==> src/rtl/uart_rx_frame_if.sv <==
// Serial-line and result bundle between a UART receive deframer and its driver/consumer.
interface uart_rx_frame_if #(
    parameter int Data_width = 8
);
    logic                  RX_IN;
    logic [5:0]            Prescale;
    logic                  PAR_EN;
    logic                  PAR_TYP;
    logic [Data_width-1:0] P_DATA;
    logic                  data_valid;
    logic                  parity_error;
    logic                  stop_error;

    modport master (
        output RX_IN, Prescale, PAR_EN, PAR_TYP,
        input  P_DATA, data_valid, parity_error, stop_error
    );

    modport slave (
        input  RX_IN, Prescale, PAR_EN, PAR_TYP,
        output P_DATA, data_valid, parity_error, stop_error
    );
endinterface

==> src/rtl/uart_rx_frame.sv <==
// UART receive deframer: oversampled start/data/parity/stop recovery with
// 2-of-3 majority bit sampling, forwarding only clean bytes.
//
// state  | meaning
// -------+-------------------------------------------------------------
// IDLE   | waiting for a falling line; armed once the line was seen high
// START  | start bit; a high majority sample is treated as a glitch
// DATA   | Data_width payload bits, LSB first
// PARITY | optional parity bit, mismatch remembered in par_bad
// STOP   | stop bit; frame outcome pulse issued on its last oversample
module uart_rx_frame #(
    parameter int Data_width = 8
) (
    input  logic           CLK,
    input  logic           RST,
    uart_rx_frame_if.slave bus
);
    localparam int BW = (Data_width > 1) ? $clog2(Data_width) : 1;
    localparam logic [BW-1:0] LAST_BIT = BW'(Data_width - 1);

    typedef enum logic [2:0] {
        IDLE,
        START,
        DATA,
        PARITY,
        STOP
    } state_t;

    state_t                state;
    state_t                state_next;

    logic [5:0]            edge_cnt;
    logic [5:0]            p_lat;
    logic [5:0]            p_half;
    logic [5:0]            p_last;
    logic [BW-1:0]         bit_cnt;
    logic [Data_width-1:0] data;
    logic                  par_en_lat;
    logic                  par_typ_lat;
    logic                  par_bad;
    logic                  armed;
    logic                  samp_a;
    logic                  samp_b;
    logic                  bit_val;
    logic                  bit_done;

    assign p_half   = {1'b0, p_lat[5:1]};
    assign p_last   = p_lat - 6'd1;
    assign bit_done = (edge_cnt == p_last);

    // State register.
    always_ff @(posedge CLK) begin
        if (!RST) begin
            state <= IDLE;
        end else begin
            state <= state_next;
        end
    end

    // Next-state decode; bit decisions are taken on the last oversample of each bit.
    always_comb begin
        state_next = state;
        case (state)
            IDLE: begin
                if (armed && !bus.RX_IN) begin
                    state_next = START;
                end
            end
            START: begin
                if (bit_done) begin
                    state_next = bit_val ? IDLE : DATA;
                end
            end
            DATA: begin
                if (bit_done && (bit_cnt == LAST_BIT)) begin
                    state_next = par_en_lat ? PARITY : STOP;
                end
            end
            PARITY: begin
                if (bit_done) begin
                    state_next = STOP;
                end
            end
            STOP: begin
                if (bit_done) begin
                    state_next = IDLE;
                end
            end
            default: state_next = IDLE;
        endcase
    end

    // Counters, majority sampler, payload assembly and outcome pulses.
    always_ff @(posedge CLK) begin
        if (!RST) begin
            edge_cnt         <= '0;
            bit_cnt          <= '0;
            p_lat            <= '0;
            par_en_lat       <= 1'b0;
            par_typ_lat      <= 1'b0;
            par_bad          <= 1'b0;
            armed            <= 1'b0;
            samp_a           <= 1'b0;
            samp_b           <= 1'b0;
            bit_val          <= 1'b0;
            data             <= '0;
            bus.P_DATA       <= '0;
            bus.data_valid   <= 1'b0;
            bus.parity_error <= 1'b0;
            bus.stop_error   <= 1'b0;
        end else begin
            bus.data_valid   <= 1'b0;
            bus.parity_error <= 1'b0;
            bus.stop_error   <= 1'b0;

            if (state == IDLE) begin
                // The detecting cycle is oversample 0 of the start bit.
                edge_cnt <= 6'd1;
                bit_cnt  <= '0;
                par_bad  <= 1'b0;
                if (bus.RX_IN) begin
                    armed <= 1'b1;
                end
                if (state_next == START) begin
                    p_lat       <= bus.Prescale;
                    par_en_lat  <= bus.PAR_EN;
                    par_typ_lat <= bus.PAR_TYP;
                end
            end else begin
                edge_cnt <= bit_done ? 6'd0 : edge_cnt + 6'd1;

                if (edge_cnt == p_half - 6'd1) begin
                    samp_a <= bus.RX_IN;
                end
                if (edge_cnt == p_half) begin
                    samp_b <= bus.RX_IN;
                end
                if (edge_cnt == p_half + 6'd1) begin
                    bit_val <= (samp_a & samp_b) | (samp_a & bus.RX_IN) | (samp_b & bus.RX_IN);
                end

                if (bit_done) begin
                    case (state)
                        DATA: begin
                            data[bit_cnt] <= bit_val;
                            bit_cnt       <= bit_cnt + 1'b1;
                        end
                        PARITY: begin
                            par_bad <= (bit_val != ((^data) ^ par_typ_lat));
                        end
                        STOP: begin
                            if (!bit_val) begin
                                // A break must go high before the next frame can start.
                                bus.stop_error <= 1'b1;
                                armed          <= 1'b0;
                            end else if (par_bad) begin
                                bus.parity_error <= 1'b1;
                            end else begin
                                bus.P_DATA     <= data;
                                bus.data_valid <= 1'b1;
                            end
                        end
                        default: ;
                    endcase
                end
            end
        end
    end
endmodule

==> src/flat_wrapper.sv <==
// flat-port wrapper written by rule: the top's interface ports become plain ports
module uart_rx_frame_flat 
#(
    parameter int Data_width = 8
)
  (CLK, RST, bus_RX_IN, bus_Prescale, bus_PAR_EN, bus_PAR_TYP, bus_P_DATA, bus_data_valid, bus_parity_error, bus_stop_error);
  uart_rx_frame_if #(.Data_width(Data_width)) bus_i ();
  input  logic CLK;
  input  logic RST;
  input wire logic [$bits(bus_i.RX_IN)-1:0] bus_RX_IN;
  input wire logic [$bits(bus_i.Prescale)-1:0] bus_Prescale;
  input wire logic [$bits(bus_i.PAR_EN)-1:0] bus_PAR_EN;
  input wire logic [$bits(bus_i.PAR_TYP)-1:0] bus_PAR_TYP;
  output wire logic [$bits(bus_i.P_DATA)-1:0] bus_P_DATA;
  output wire logic [$bits(bus_i.data_valid)-1:0] bus_data_valid;
  output wire logic [$bits(bus_i.parity_error)-1:0] bus_parity_error;
  output wire logic [$bits(bus_i.stop_error)-1:0] bus_stop_error;
  assign bus_i.RX_IN = bus_RX_IN;
  assign bus_i.Prescale = bus_Prescale;
  assign bus_i.PAR_EN = bus_PAR_EN;
  assign bus_i.PAR_TYP = bus_PAR_TYP;
  assign bus_P_DATA = bus_i.P_DATA;
  assign bus_data_valid = bus_i.data_valid;
  assign bus_parity_error = bus_i.parity_error;
  assign bus_stop_error = bus_i.stop_error;
  uart_rx_frame #(.Data_width(Data_width)) u_core (.CLK(CLK), .RST(RST), .bus(bus_i));
endmodule
==> config.mk <==
export PLATFORM = asap7
export DESIGN_NAME = uart_rx_frame_flat
export DESIGN_NICKNAME = d
export VERILOG_FILES = /design/src/rtl/uart_rx_frame_if.sv /design/src/rtl/uart_rx_frame.sv /design/src/flat_wrapper.sv
export SDC_FILE = /design/constraint.sdc
export NUM_CORES = 1
export LEC_CHECK = 0
export ABC_AREA = 1
export BUFFER_PORTS_ARGS = -buffer_cell BUFx2_ASAP7_75t_R
export CAP_MARGIN = 20
export CORE_ASPECT_RATIO = 1.1
export CORE_MARGIN = 1
export CORE_UTILIZATION = 40
export CORNER = BC
export CTS_CLUSTER_SIZE = 40
export DETAILED_ROUTE_END_ITERATION = 10
export GPL_ROUTABILITY_DRIVEN = 0
export GPL_TIMING_DRIVEN = 0
export HOLD_SLACK_MARGIN = 8.0
export PLACE_DENSITY = 0.68
export SETUP_SLACK_MARGIN = 15.0
export SYNTH_ARGS = -nofsm -noshare
export SYNTH_HDL_FRONTEND = slang
export SYNTH_SLANG_ARGS = --single-unit
export TNS_END_PERCENT = 10
==> constraint.sdc <==
# times in ps, capacitances in fF
create_clock -name CLK -period 390 [get_ports CLK]
set_input_delay 78 -clock CLK [delete_from_list [all_inputs] [get_ports CLK]]
set_output_delay 78 -clock CLK [all_outputs]
set_load 1 [all_outputs]
; Yosys cells after proc, flatten, opt, wreduce, memory -nomap -nowiden
; Index checks and enable logic that the tools add are counted.
[op_classes]
add_sub_neg = 5
order_cmp = 2
eq_ne = 13
n_mux = 21
bitwise = 12
reduce_logical = 21
[ops]
columns = cell, count
row1 = 6-bit == test, 3
row2 = 3-bit two-way mux, 6
row3 = 3-bit case mux with 5 select lines, 1
row4 = 2-bit AND reduction, 6
row5 = 1-bit two-way mux, 11
row6 = 8-bit bitwise mux, 1
row7 = 8-bit parity, 1
row8 = "5-bit by 1-bit adder with 6-bit output, second input constant", 1
row9 = "6-bit by 1-bit adder with 6-bit output, second input constant", 1
row10 = "3-bit by 1-bit == test with 1-bit output, second input constant", 2
row11 = "3-bit by 2-bit == test with 1-bit output, second input constant", 2
row12 = "3-bit == test, second input constant", 2
row13 = 6-bit by 5-bit == test with 1-bit output, 1
row14 = 1-bit inverter, 6
row15 = "5-bit by 1-bit subtractor with 6-bit output, second input constant", 1
row16 = "6-bit by 1-bit subtractor with 6-bit output, second input constant", 1
row17 = 5-bit AND reduction, 1
row18 = 5-bit OR reduction, 1
row19 = "3-bit by 4-bit < comparator with 1-bit output, second input constant", 1
row20 = "2-bit != test, second input constant", 2
row21 = 4-bit AND reduction, 1
row22 = 2-bit nonzero test, 2
row23 = 4-bit OR reduction, 1
row24 = "3-bit by 1-bit adder with 3-bit output, second input constant", 1
row25 = other kinds (13), 18
[totals]
regBits = 44
output_inout_bits = 11
word_cells = 91

; Depth between registers and ports, before layout
; Gate-level depths: netlist (run 1).
[depth]
depth_word = 7
ltp_mapped = 13

; Worst setup path after synthesis (run 1)
; No wires, ideal clock.
[synth_timing]
kind = flip-flop to flip-flop
startpoint = register u_core.p_lat[2]
endpoint = register, netlist name u_core.bus.P_DATA[0]
arrival_time_ps = 213.8
t_required_ps = 375.5
slack_ps = 161.7
path_stages_with_launch = 11
n_path_buf = 0
period_less_slack_ps = 228.3
cell_sequence = DFFHQNx1 INVx1 XOR2x2 XOR2x2 NAND2x2 NOR2x2 NAND2x2 INVx5 NAND2x2 NAND2x1 AOI21x1
[synth_via]
elab_chain_len = 3
[synth_lines]
columns = element, line
row1 = start: declaration, uart_rx_frame.sv:33  ; logic [5:0] p_lat;
row2 = start signal: assignment, uart_rx_frame.sv:125  ; p_lat <= bus.Prescale;
row3 = 6-bit by 1-bit subtractor with 6-bit output, uart_rx_frame.sv:48  ; assign p_last = p_lat - 6'd1;
row4 = 6-bit == test, uart_rx_frame.sv:49  ; assign bit_done = (edge_cnt == p_last);
row5 = 5-bit AND reduction (no source line), --
; Every way passes these cells.
; A chain may end at the register's enable or synchronous reset.

; Worst setup path in the final report (run 1)
[layout_timing]
startpoint = register u_core.p_lat[2]
endpoint = register, netlist name u_core.bus.P_DATA[7]
[layout_via]
elab_chain_len = 3
[layout_lines]
columns = element, line
row1 = 6-bit by 1-bit subtractor with 6-bit output, uart_rx_frame.sv:48
row2 = 6-bit == test, uart_rx_frame.sv:49
row3 = 5-bit AND reduction (no source line), --
; Every way passes these cells.

==> results of run 1 <==
==> final timing paths <==
kind | start | end
min reg2reg | u_core.par_bad$_SDFFE_PP0P_ | u_core.bus.data_valid$_SDFF_PP0_
min | u_core.par_bad$_SDFFE_PP0P_ | u_core.bus.data_valid$_SDFF_PP0_
max reg2reg | u_core.p_lat[2]$_SDFFE_PN0P_ | u_core.bus.P_DATA[7]$_SDFFE_PN0P_
max | u_core.p_lat[2]$_SDFFE_PN0P_ | u_core.bus.P_DATA[7]$_SDFFE_PN0P_
==> metal layers <==
layer,vias up,share of wire [%],GRT usage [%]
M1,1065,-,-
M2,1307,43,12.6
M3,53,50,12.0
M4,9,3.6,1.69
M5,0,2.3,1.75
M6,0,0,0
M7,-,0,0
==> flip-flops by register name (all words and copies together) (netlist names) <==
name / count
u_core.bit_val: 1
u_core.state: 3
u_core.samp_a: 1
u_core.par_typ_lat: 1
u_core.bus.parity_error: 1
u_core.samp_b: 1
u_core.bus.stop_error: 1
u_core.bit_cnt: 3
u_core.edge_cnt: 6
u_core.par_en_lat: 1
u_core.bus.data_valid: 1
u_core.p_lat: 6
u_core.data: 8
u_core.armed: 1
u_core.par_bad: 1
u_core.bus.P_DATA: 8
==> final cells by class <==
cell class | count | area [sq um]
Fill cell | 493 | 52.3
Sequential cell | 44 | 12.8
Inverter | 47 | 2.17
Clock inverter | 2 | 0.190
Buffer | 10 | 0.948
Tap cell | 76 | 2.22
Clock buffer | 6 | 0.802
Multi-Input combinational cell | 214 | 23.5
Timing Repair Buffer | 20 | 1.46
==> worst max-delay path, cell delays in order, from the launching register on <==
cell and delay (ps):
DFFHQNx1 54, INVx1 21, XOR2x2 29, XOR2x2 21
NAND2x2 12, NOR2x2 19, NAND2x2 26, INVx5 11
NAND2x2 20, NAND2x1 11, AOI21x1 9
==> layout by cell type, fill, tap and decap left out, types with 2 or more instances in the layout <==
cell type | synthesis | layout
AOI21x1 | 25 | 25
AND2x2 | 18 | 18
XOR2x1 | 2 | 2
XNOR2x2 | 3 | 3
INVx1 | 43 | 43
NOR2x1 | 26 | 26
OA211x2 | 3 | 3
BUFx3 | 2 | 2
OA21x2 | 21 | 21
NAND2x2 | 5 | 5
NAND3x1 | 8 | 8
AND4x2 | 2 | 2
OAI21x1 | 8 | 8
DFFHQNx1 | 44 | 44
XOR2x2 | 16 | 16
NOR2x2 | 2 | 2
AND3x1 | 14 | 14
BUFx6f | 2 | 2
OR3x1 | 3 | 3
INVx2 | 2 | 2
OR3x2 | 6 | 6
BUFx2 | 5 | 30
AO21x1 | 11 | 11
INVx3 | 1 | 2
OR4x1 | 2 | 2
AOI211x1 | 2 | 2
NAND2x1 | 30 | 30
==> through the flow <==
step / power (mW) / setup WS, ps / instances / util, % / hold WS [ps]
2_1_floorplan: 0.241 / 162 / 315 / - / 38.3
3_3_place_gp: 0.247 / 146 / 411 / 44.7 / 39.0
3_5_place_dp: 0.247 / 145 / 411 / 44.7 / 39.1
4_1_cts: 0.363 / 140 / 419 / 45.7 / 40.4
5_1_grt: 0.372 / 127 / 419 / 45.7 / 41.6
6_report: 0.361 / 138 / 419 / 45.7 / 40.0
==> cells by family (layout without fill, tap and decap cells) <==
group,Yosys count,after routing,share of synthesized area (%)
AOI/OAI and AO/OA,73,73,20.9
xor gates and xnor gates,21,21,8.62
adders and majority gates,1,1,0.333
buffers and inverters,57,85,7.92
DFF,44,44,32.6
and+or+nand+nor,119,119,29.7
==> where the power goes <==
part	internal [mW]	total (mW)	switching [mW]
Sequential	0.174	0.177	0.00337
Clock	0.0560	0.120	0.0641
Combinational	0.0292	0.0633	0.0341
==> impl_results.md, run 1 <==
- Status: complete, no violations
- IO Port Bufs: 20
- Starting Density: 40.9%
- CP Launch Type: register
- Clock Latency Late Sink: 43 ps
- Drt via density: 5.81
- Kind of critical path: register to register
- Core Rows: 38
- Critical path arrival: 283 ps
- CTS Hold Bufs: 0
- Via count: 2434
- Synthesized instance count: 315
- WL final: 614 um
- Maximum buffer depth of the clock tree: 2
- WL M4: 22 um
- YS warnings: 1
- FF+latch count, synth: 44
- Synth unique cells: 36
- CTS sink count: 44
- Pin count of the biggest net entering global routing: 16
- Die span in x: 11.5 um
- PwrDens: 8180 nW/um^2
- M2 WL: 267 um
- Synth async-reset ratio: 0%
- First-pass GRT wire length: 1060 um
- Layout area overhead: 11.8%
- Vias in the first global route: 2331
- Worst hold stages: 1
- DRC Markers: 0
- Post-DP HPWL: 496 um
- Area leader, netlist: DFFHQNx1
- Max Freq: 3970 MHz
- Global Route Usage Sum: 5.76%
- Most numerous cell in the Yosys netlist: DFFHQNx1
- Worst slew margin: 84.6%
- Flop2flop setup slack: 138 ps
- Postcts setup bufs: 0
- Final Setup Violations: 0
- Post-synth top area share: 32.6%
- I/O pin count: 22
- Pins Over Slew Limit: 0
- Main area contributors after synthesis: DFFHQNx1 (33%), AOI21x1 (7.4%), NAND2x1 (6.7%), XOR2x2 (6.5%), NOR2x1 (5.8%)
- CTS Buf Count: 5
- Setup TNS Final: 0 ps
- GRT overflow: 0
- Top_reg_cell synth: DFFHQNx1
- Layout Nets: 353
- Sequential-to-total area share from yosys stat: 32.6%
- Mapped Nets: 326
- Total iterations of the first detailed-routing run: 3
- Slew of the pin with the lowest slew margin: 49.3 ps
- N_diodes: 0
- RSZ-0062 raised after global routing: no
- Die Ht: 12.4 um
- CP required: 422 ps
- M3 WL post-DR: 309 um
- Mapped Area: 39.4 sq um
- CP Capture Type: register
- Cell area after layout: 44.1 sq um
- Minimum clock period: 252 ps
- Worst Reg2Reg Path Length in Cells: 10
- Maximum VDD drop: 1950 uV
- Drt wl/cell: 1.47 um
- Share of cells above drive strength 1: 35.0%
- Max Cap Viol: 0
- Post-DP Area: 43.1 sq um
- Post-synthesis area per instance: 0.125 sq um
- # H-tree levels: 2
- Core Region: 96.4 sq um
- Clock slew at reported path FFs: 34 ps
- P_leak: 28.5 nW
- Worst Path Max Fanout: 9
- Initial drt markers: 53
- Most frequent cells after synthesis: DFFHQNx1 (44), INVx1 (43), NAND2x1 (30)
- Clock skew: 4.60 ps
- HP Class: register to register
- CTS tree: built
- Die Footprint: 142 sq um
- Final hold violations: 0
- Post-cts resize count: 0
- CTS Root Cell: BUFx2
- Post-detailed-route count of antenna-violating nets: 0
- Tcrit/Tclk final: 64.5%
Power figures use the tool's default switching activity.
==> run 2, diff against run 1 <==
ABC_AREA = 0   (was 1)
clock period = 245 ps   (was 390 ps; I/O delays follow)
==> run 2 against run 1 <==
  * Utilization rose by 1.3 points
  * Via count rose by 8.5%
  * Die area fell by 1.4%
  * Combinational power rose by 77%
  * Maximum frequency rose by 11%
  * Synthesized area fell by 1.7%
  * Critical path depth fell by 1
  * Worst setup slack got worse by 120 ps
  * Final area fell by 0.46%
  * Critical path type unchanged
  * Largest cell class unchanged
  * Largest power group unchanged
==> impl_results.md, run 2 <==
- Status: complete, no violations
- Final WS setup: 18.4 ps
- Die Footprint: 140 sq um
- First-pass GRT wire length: 1090 um
- Slew of the pin with the lowest slew margin: 42.7 ps
- Maximum VDD drop: 3170 uV
- WL final: 661 um
- Non-Filler Instances: 413
- Maximum buffer depth of the clock tree: 2
- Vias in the first global route: 2372
- Crit path cell chain: BUFx3 -> AND4x1 -> XNOR2x1 -> OA211x2 -> BUFx6f -> AND3x4 -> BUFx12f -> AO21x1 -> OA211x2
- Crit path max-delay family: compound AO/OA/AOI/OAI gates
- Most frequent cells in the layout: DFFHQNx1 (43), INVx1 (40), BUFx2 (34), OA211x2 (33), NAND2x1 (25)
- Dpl cells: 396
- FF+latch count, synth: 44
- Top_reg_cell synth: DFFHQNx1
- N_diodes: 0
- Initial drt markers: 97
- Setup TNS Final: 0 ps
- Synthesized instance count: 301
- Mapped Nets: 312
- Die span in x: 11.4 um
- Post-place setup slack: 10.4 ps
- PwrDens: 12100 nW/um^2
- Flop2flop setup slack: 18 ps
- CTS Root Cell: BUFx2
- Levels on crit path: 9
- Layout area overhead: 13.2%
- Mapped Area: 38.7 sq um
- Post-synth top area share: 33.1%
- Worst Reg2Reg Path Length in Cells: 9
- Biggest regs: u_core.bus.P_DATA: 8 flops, u_core.data: 8 flops
- Main area contributors after synthesis: DFFHQNx1 (33%), OA211x2 (9.9%), XNOR2x2 (5.8%), NAND2x1 (5.6%), AO21x1 (4.7%)
- RSZ-0062 raised after global routing: yes
- Critical path arrival: 260 ps
- CP peak stage delay: 40 ps
- Pin count of the biggest net entering global routing: 15
- Tcrit/Tclk final: 92.5%
- Worst path slowest cell: DFFHQNx1
- Cell area after layout: 43.9 sq um
- CP required: 278 ps
- Worst R2R End: u_core.bus.P_DATA[6]$_SDFFE_PN0P_
- Synth unique cells: 38
- Total chip power: 531 uW
- Setup crit end: u_core.bus.P_DATA[6]$_SDFFE_PN0P_
- Critical path origin: u_core.p_lat[3]$_SDFFE_PN0P_
- Most common cell after layout, fill and taps aside: DFFHQNx1
- Worst path buffer plus inverter count: 3
- P_leak: 30.9 nW
- Post-detailed-route count of antenna-violating nets: 0
- Worst slew margin: 86.7%
- HP Class: input port to register
- Share of cells above drive strength 1: 41.9%
- IO Port Bufs: 21
- Most frequent cells after synthesis: DFFHQNx1 (44), INVx1 (40), OA211x2 (33)
- Post-DP Area: 42.4 sq um
- Clock Latency Late Sink: 42 ps
- Global Route Usage Sum: 6.01%
- Core Region: 93.3 sq um
- Via count: 2640
- I/O pin count: 22
- GRT overflow: 0
- Util after Layout: 47.0%
- CTS Buf Count: 5
- Sequential-to-total area share from yosys stat: 33.1%
- Total iterations of the first detailed-routing run: 3
- Hold slack: 25.5 ps
- Clock slew at reported path FFs: 30 ps
- Max Freq: 4410 MHz
- CP Capture Type: register
- Critical path's most frequent cell: OA211x2
- Post-DP HPWL: 498 um
- Area leader, netlist: DFFHQNx1
- DRC Markers: 0
- Starting Density: 41.5%
- CTS tree: built
- YS warnings: 1
- Core Rows: 37
- Post-synthesis area per instance: 0.129 sq um
- CP Launch Type: register
- Synth async-reset ratio: 0%
- # H-tree levels: 2
- Final Setup Violations: 0
- Clock skew: 4.31 ps
- Final hold violations: 0
- Minimum clock period: 227 ps
- Drt via density: 6.39
- Drt wl/cell: 1.60 um
- Worst Path Max Fanout: 10
- Die Ht: 12.3 um
- Max Cap Viol: 0
- Most numerous cell in the Yosys netlist: DFFHQNx1
- Kind of critical path: register to register
- Layout Nets: 349
- Pins Over Slew Limit: 0
- RR Startpoint: u_core.p_lat[3]$_SDFFE_PN0P_
- CTS sink count: 44
[run 2: layout make-up]
class	count	area, sq um
repair buffers	30	2.30
clock buffers	6	0.481
multi-input cells	196	22.0
clock inverters	2	0.175
flip-flops and latches	44	12.8
plain buffers	21	2.20
fillers	477	49.5
well taps	74	2.16
inverters	40	1.75
[run 2: worst min path at each step]
stage / to / cells past startpoint / from / slack, ps
detailed placement: u_core.bus.parity_error$_SDFF_PP0_ / 2 / u_core.par_bad$_SDFFE_PP0P_ / 46
global placement: u_core.bus.parity_error$_SDFF_PP0_ / 2 / u_core.par_bad$_SDFFE_PP0P_ / 46
finish: u_core.p_lat[1]$_SDFFE_PN0P_ / 2 / bus_Prescale[1] / 25
floorplan: u_core.bus.parity_error$_SDFF_PP0_ / 2 / u_core.par_bad$_SDFFE_PP0P_ / 43
CTS: u_core.p_lat[1]$_SDFFE_PN0P_ / 2 / bus_Prescale[1] / 25
global route: u_core.par_typ_lat$_SDFFE_PN0P_ / 2 / bus_PAR_TYP / 23
[run 2: where the power goes]
group | switching [mW] | internal, mW
Clock | 0.0946 | 0.0437
Combinational | 0.0541 | 0.0578
Sequential | 0.00377 | 0.277
Total | 0.153 | 0.378
[run 2: repair_timing]
action	4_1_cts	5_1_grt
cloned	0	1
endpoints found under the setup margin	8	17
hold buffers	0	0
setup buffers	2	6
gates resized for setup	0	1
pin swaps	0	2
[run 2: logic make-up after synthesis]
group                    count (synthesis)  synth area share, %
flip-flops                              44                 33.1
AO/OA/AOI/OAI                           78                 22.1
adder cells (fa/ha/maj)                  1                0.339
buffers and inverters                   61                 10.2
AND/OR/NAND/NOR                         90                 22.9
XOR/XNOR                                27                 11.3
[run 2: per-layer routing]
layer	wire (um)	up-vias	GRT usage, %	share of wire, %
M1	-	1103	-	-
M5	10	0	1.40	1.5
M3	313	107	11.4	47
M2	291	1421	14.8	44
M6	0	0	0	0
M4	46	9	1.80	7.0
M7	0	-	0	0
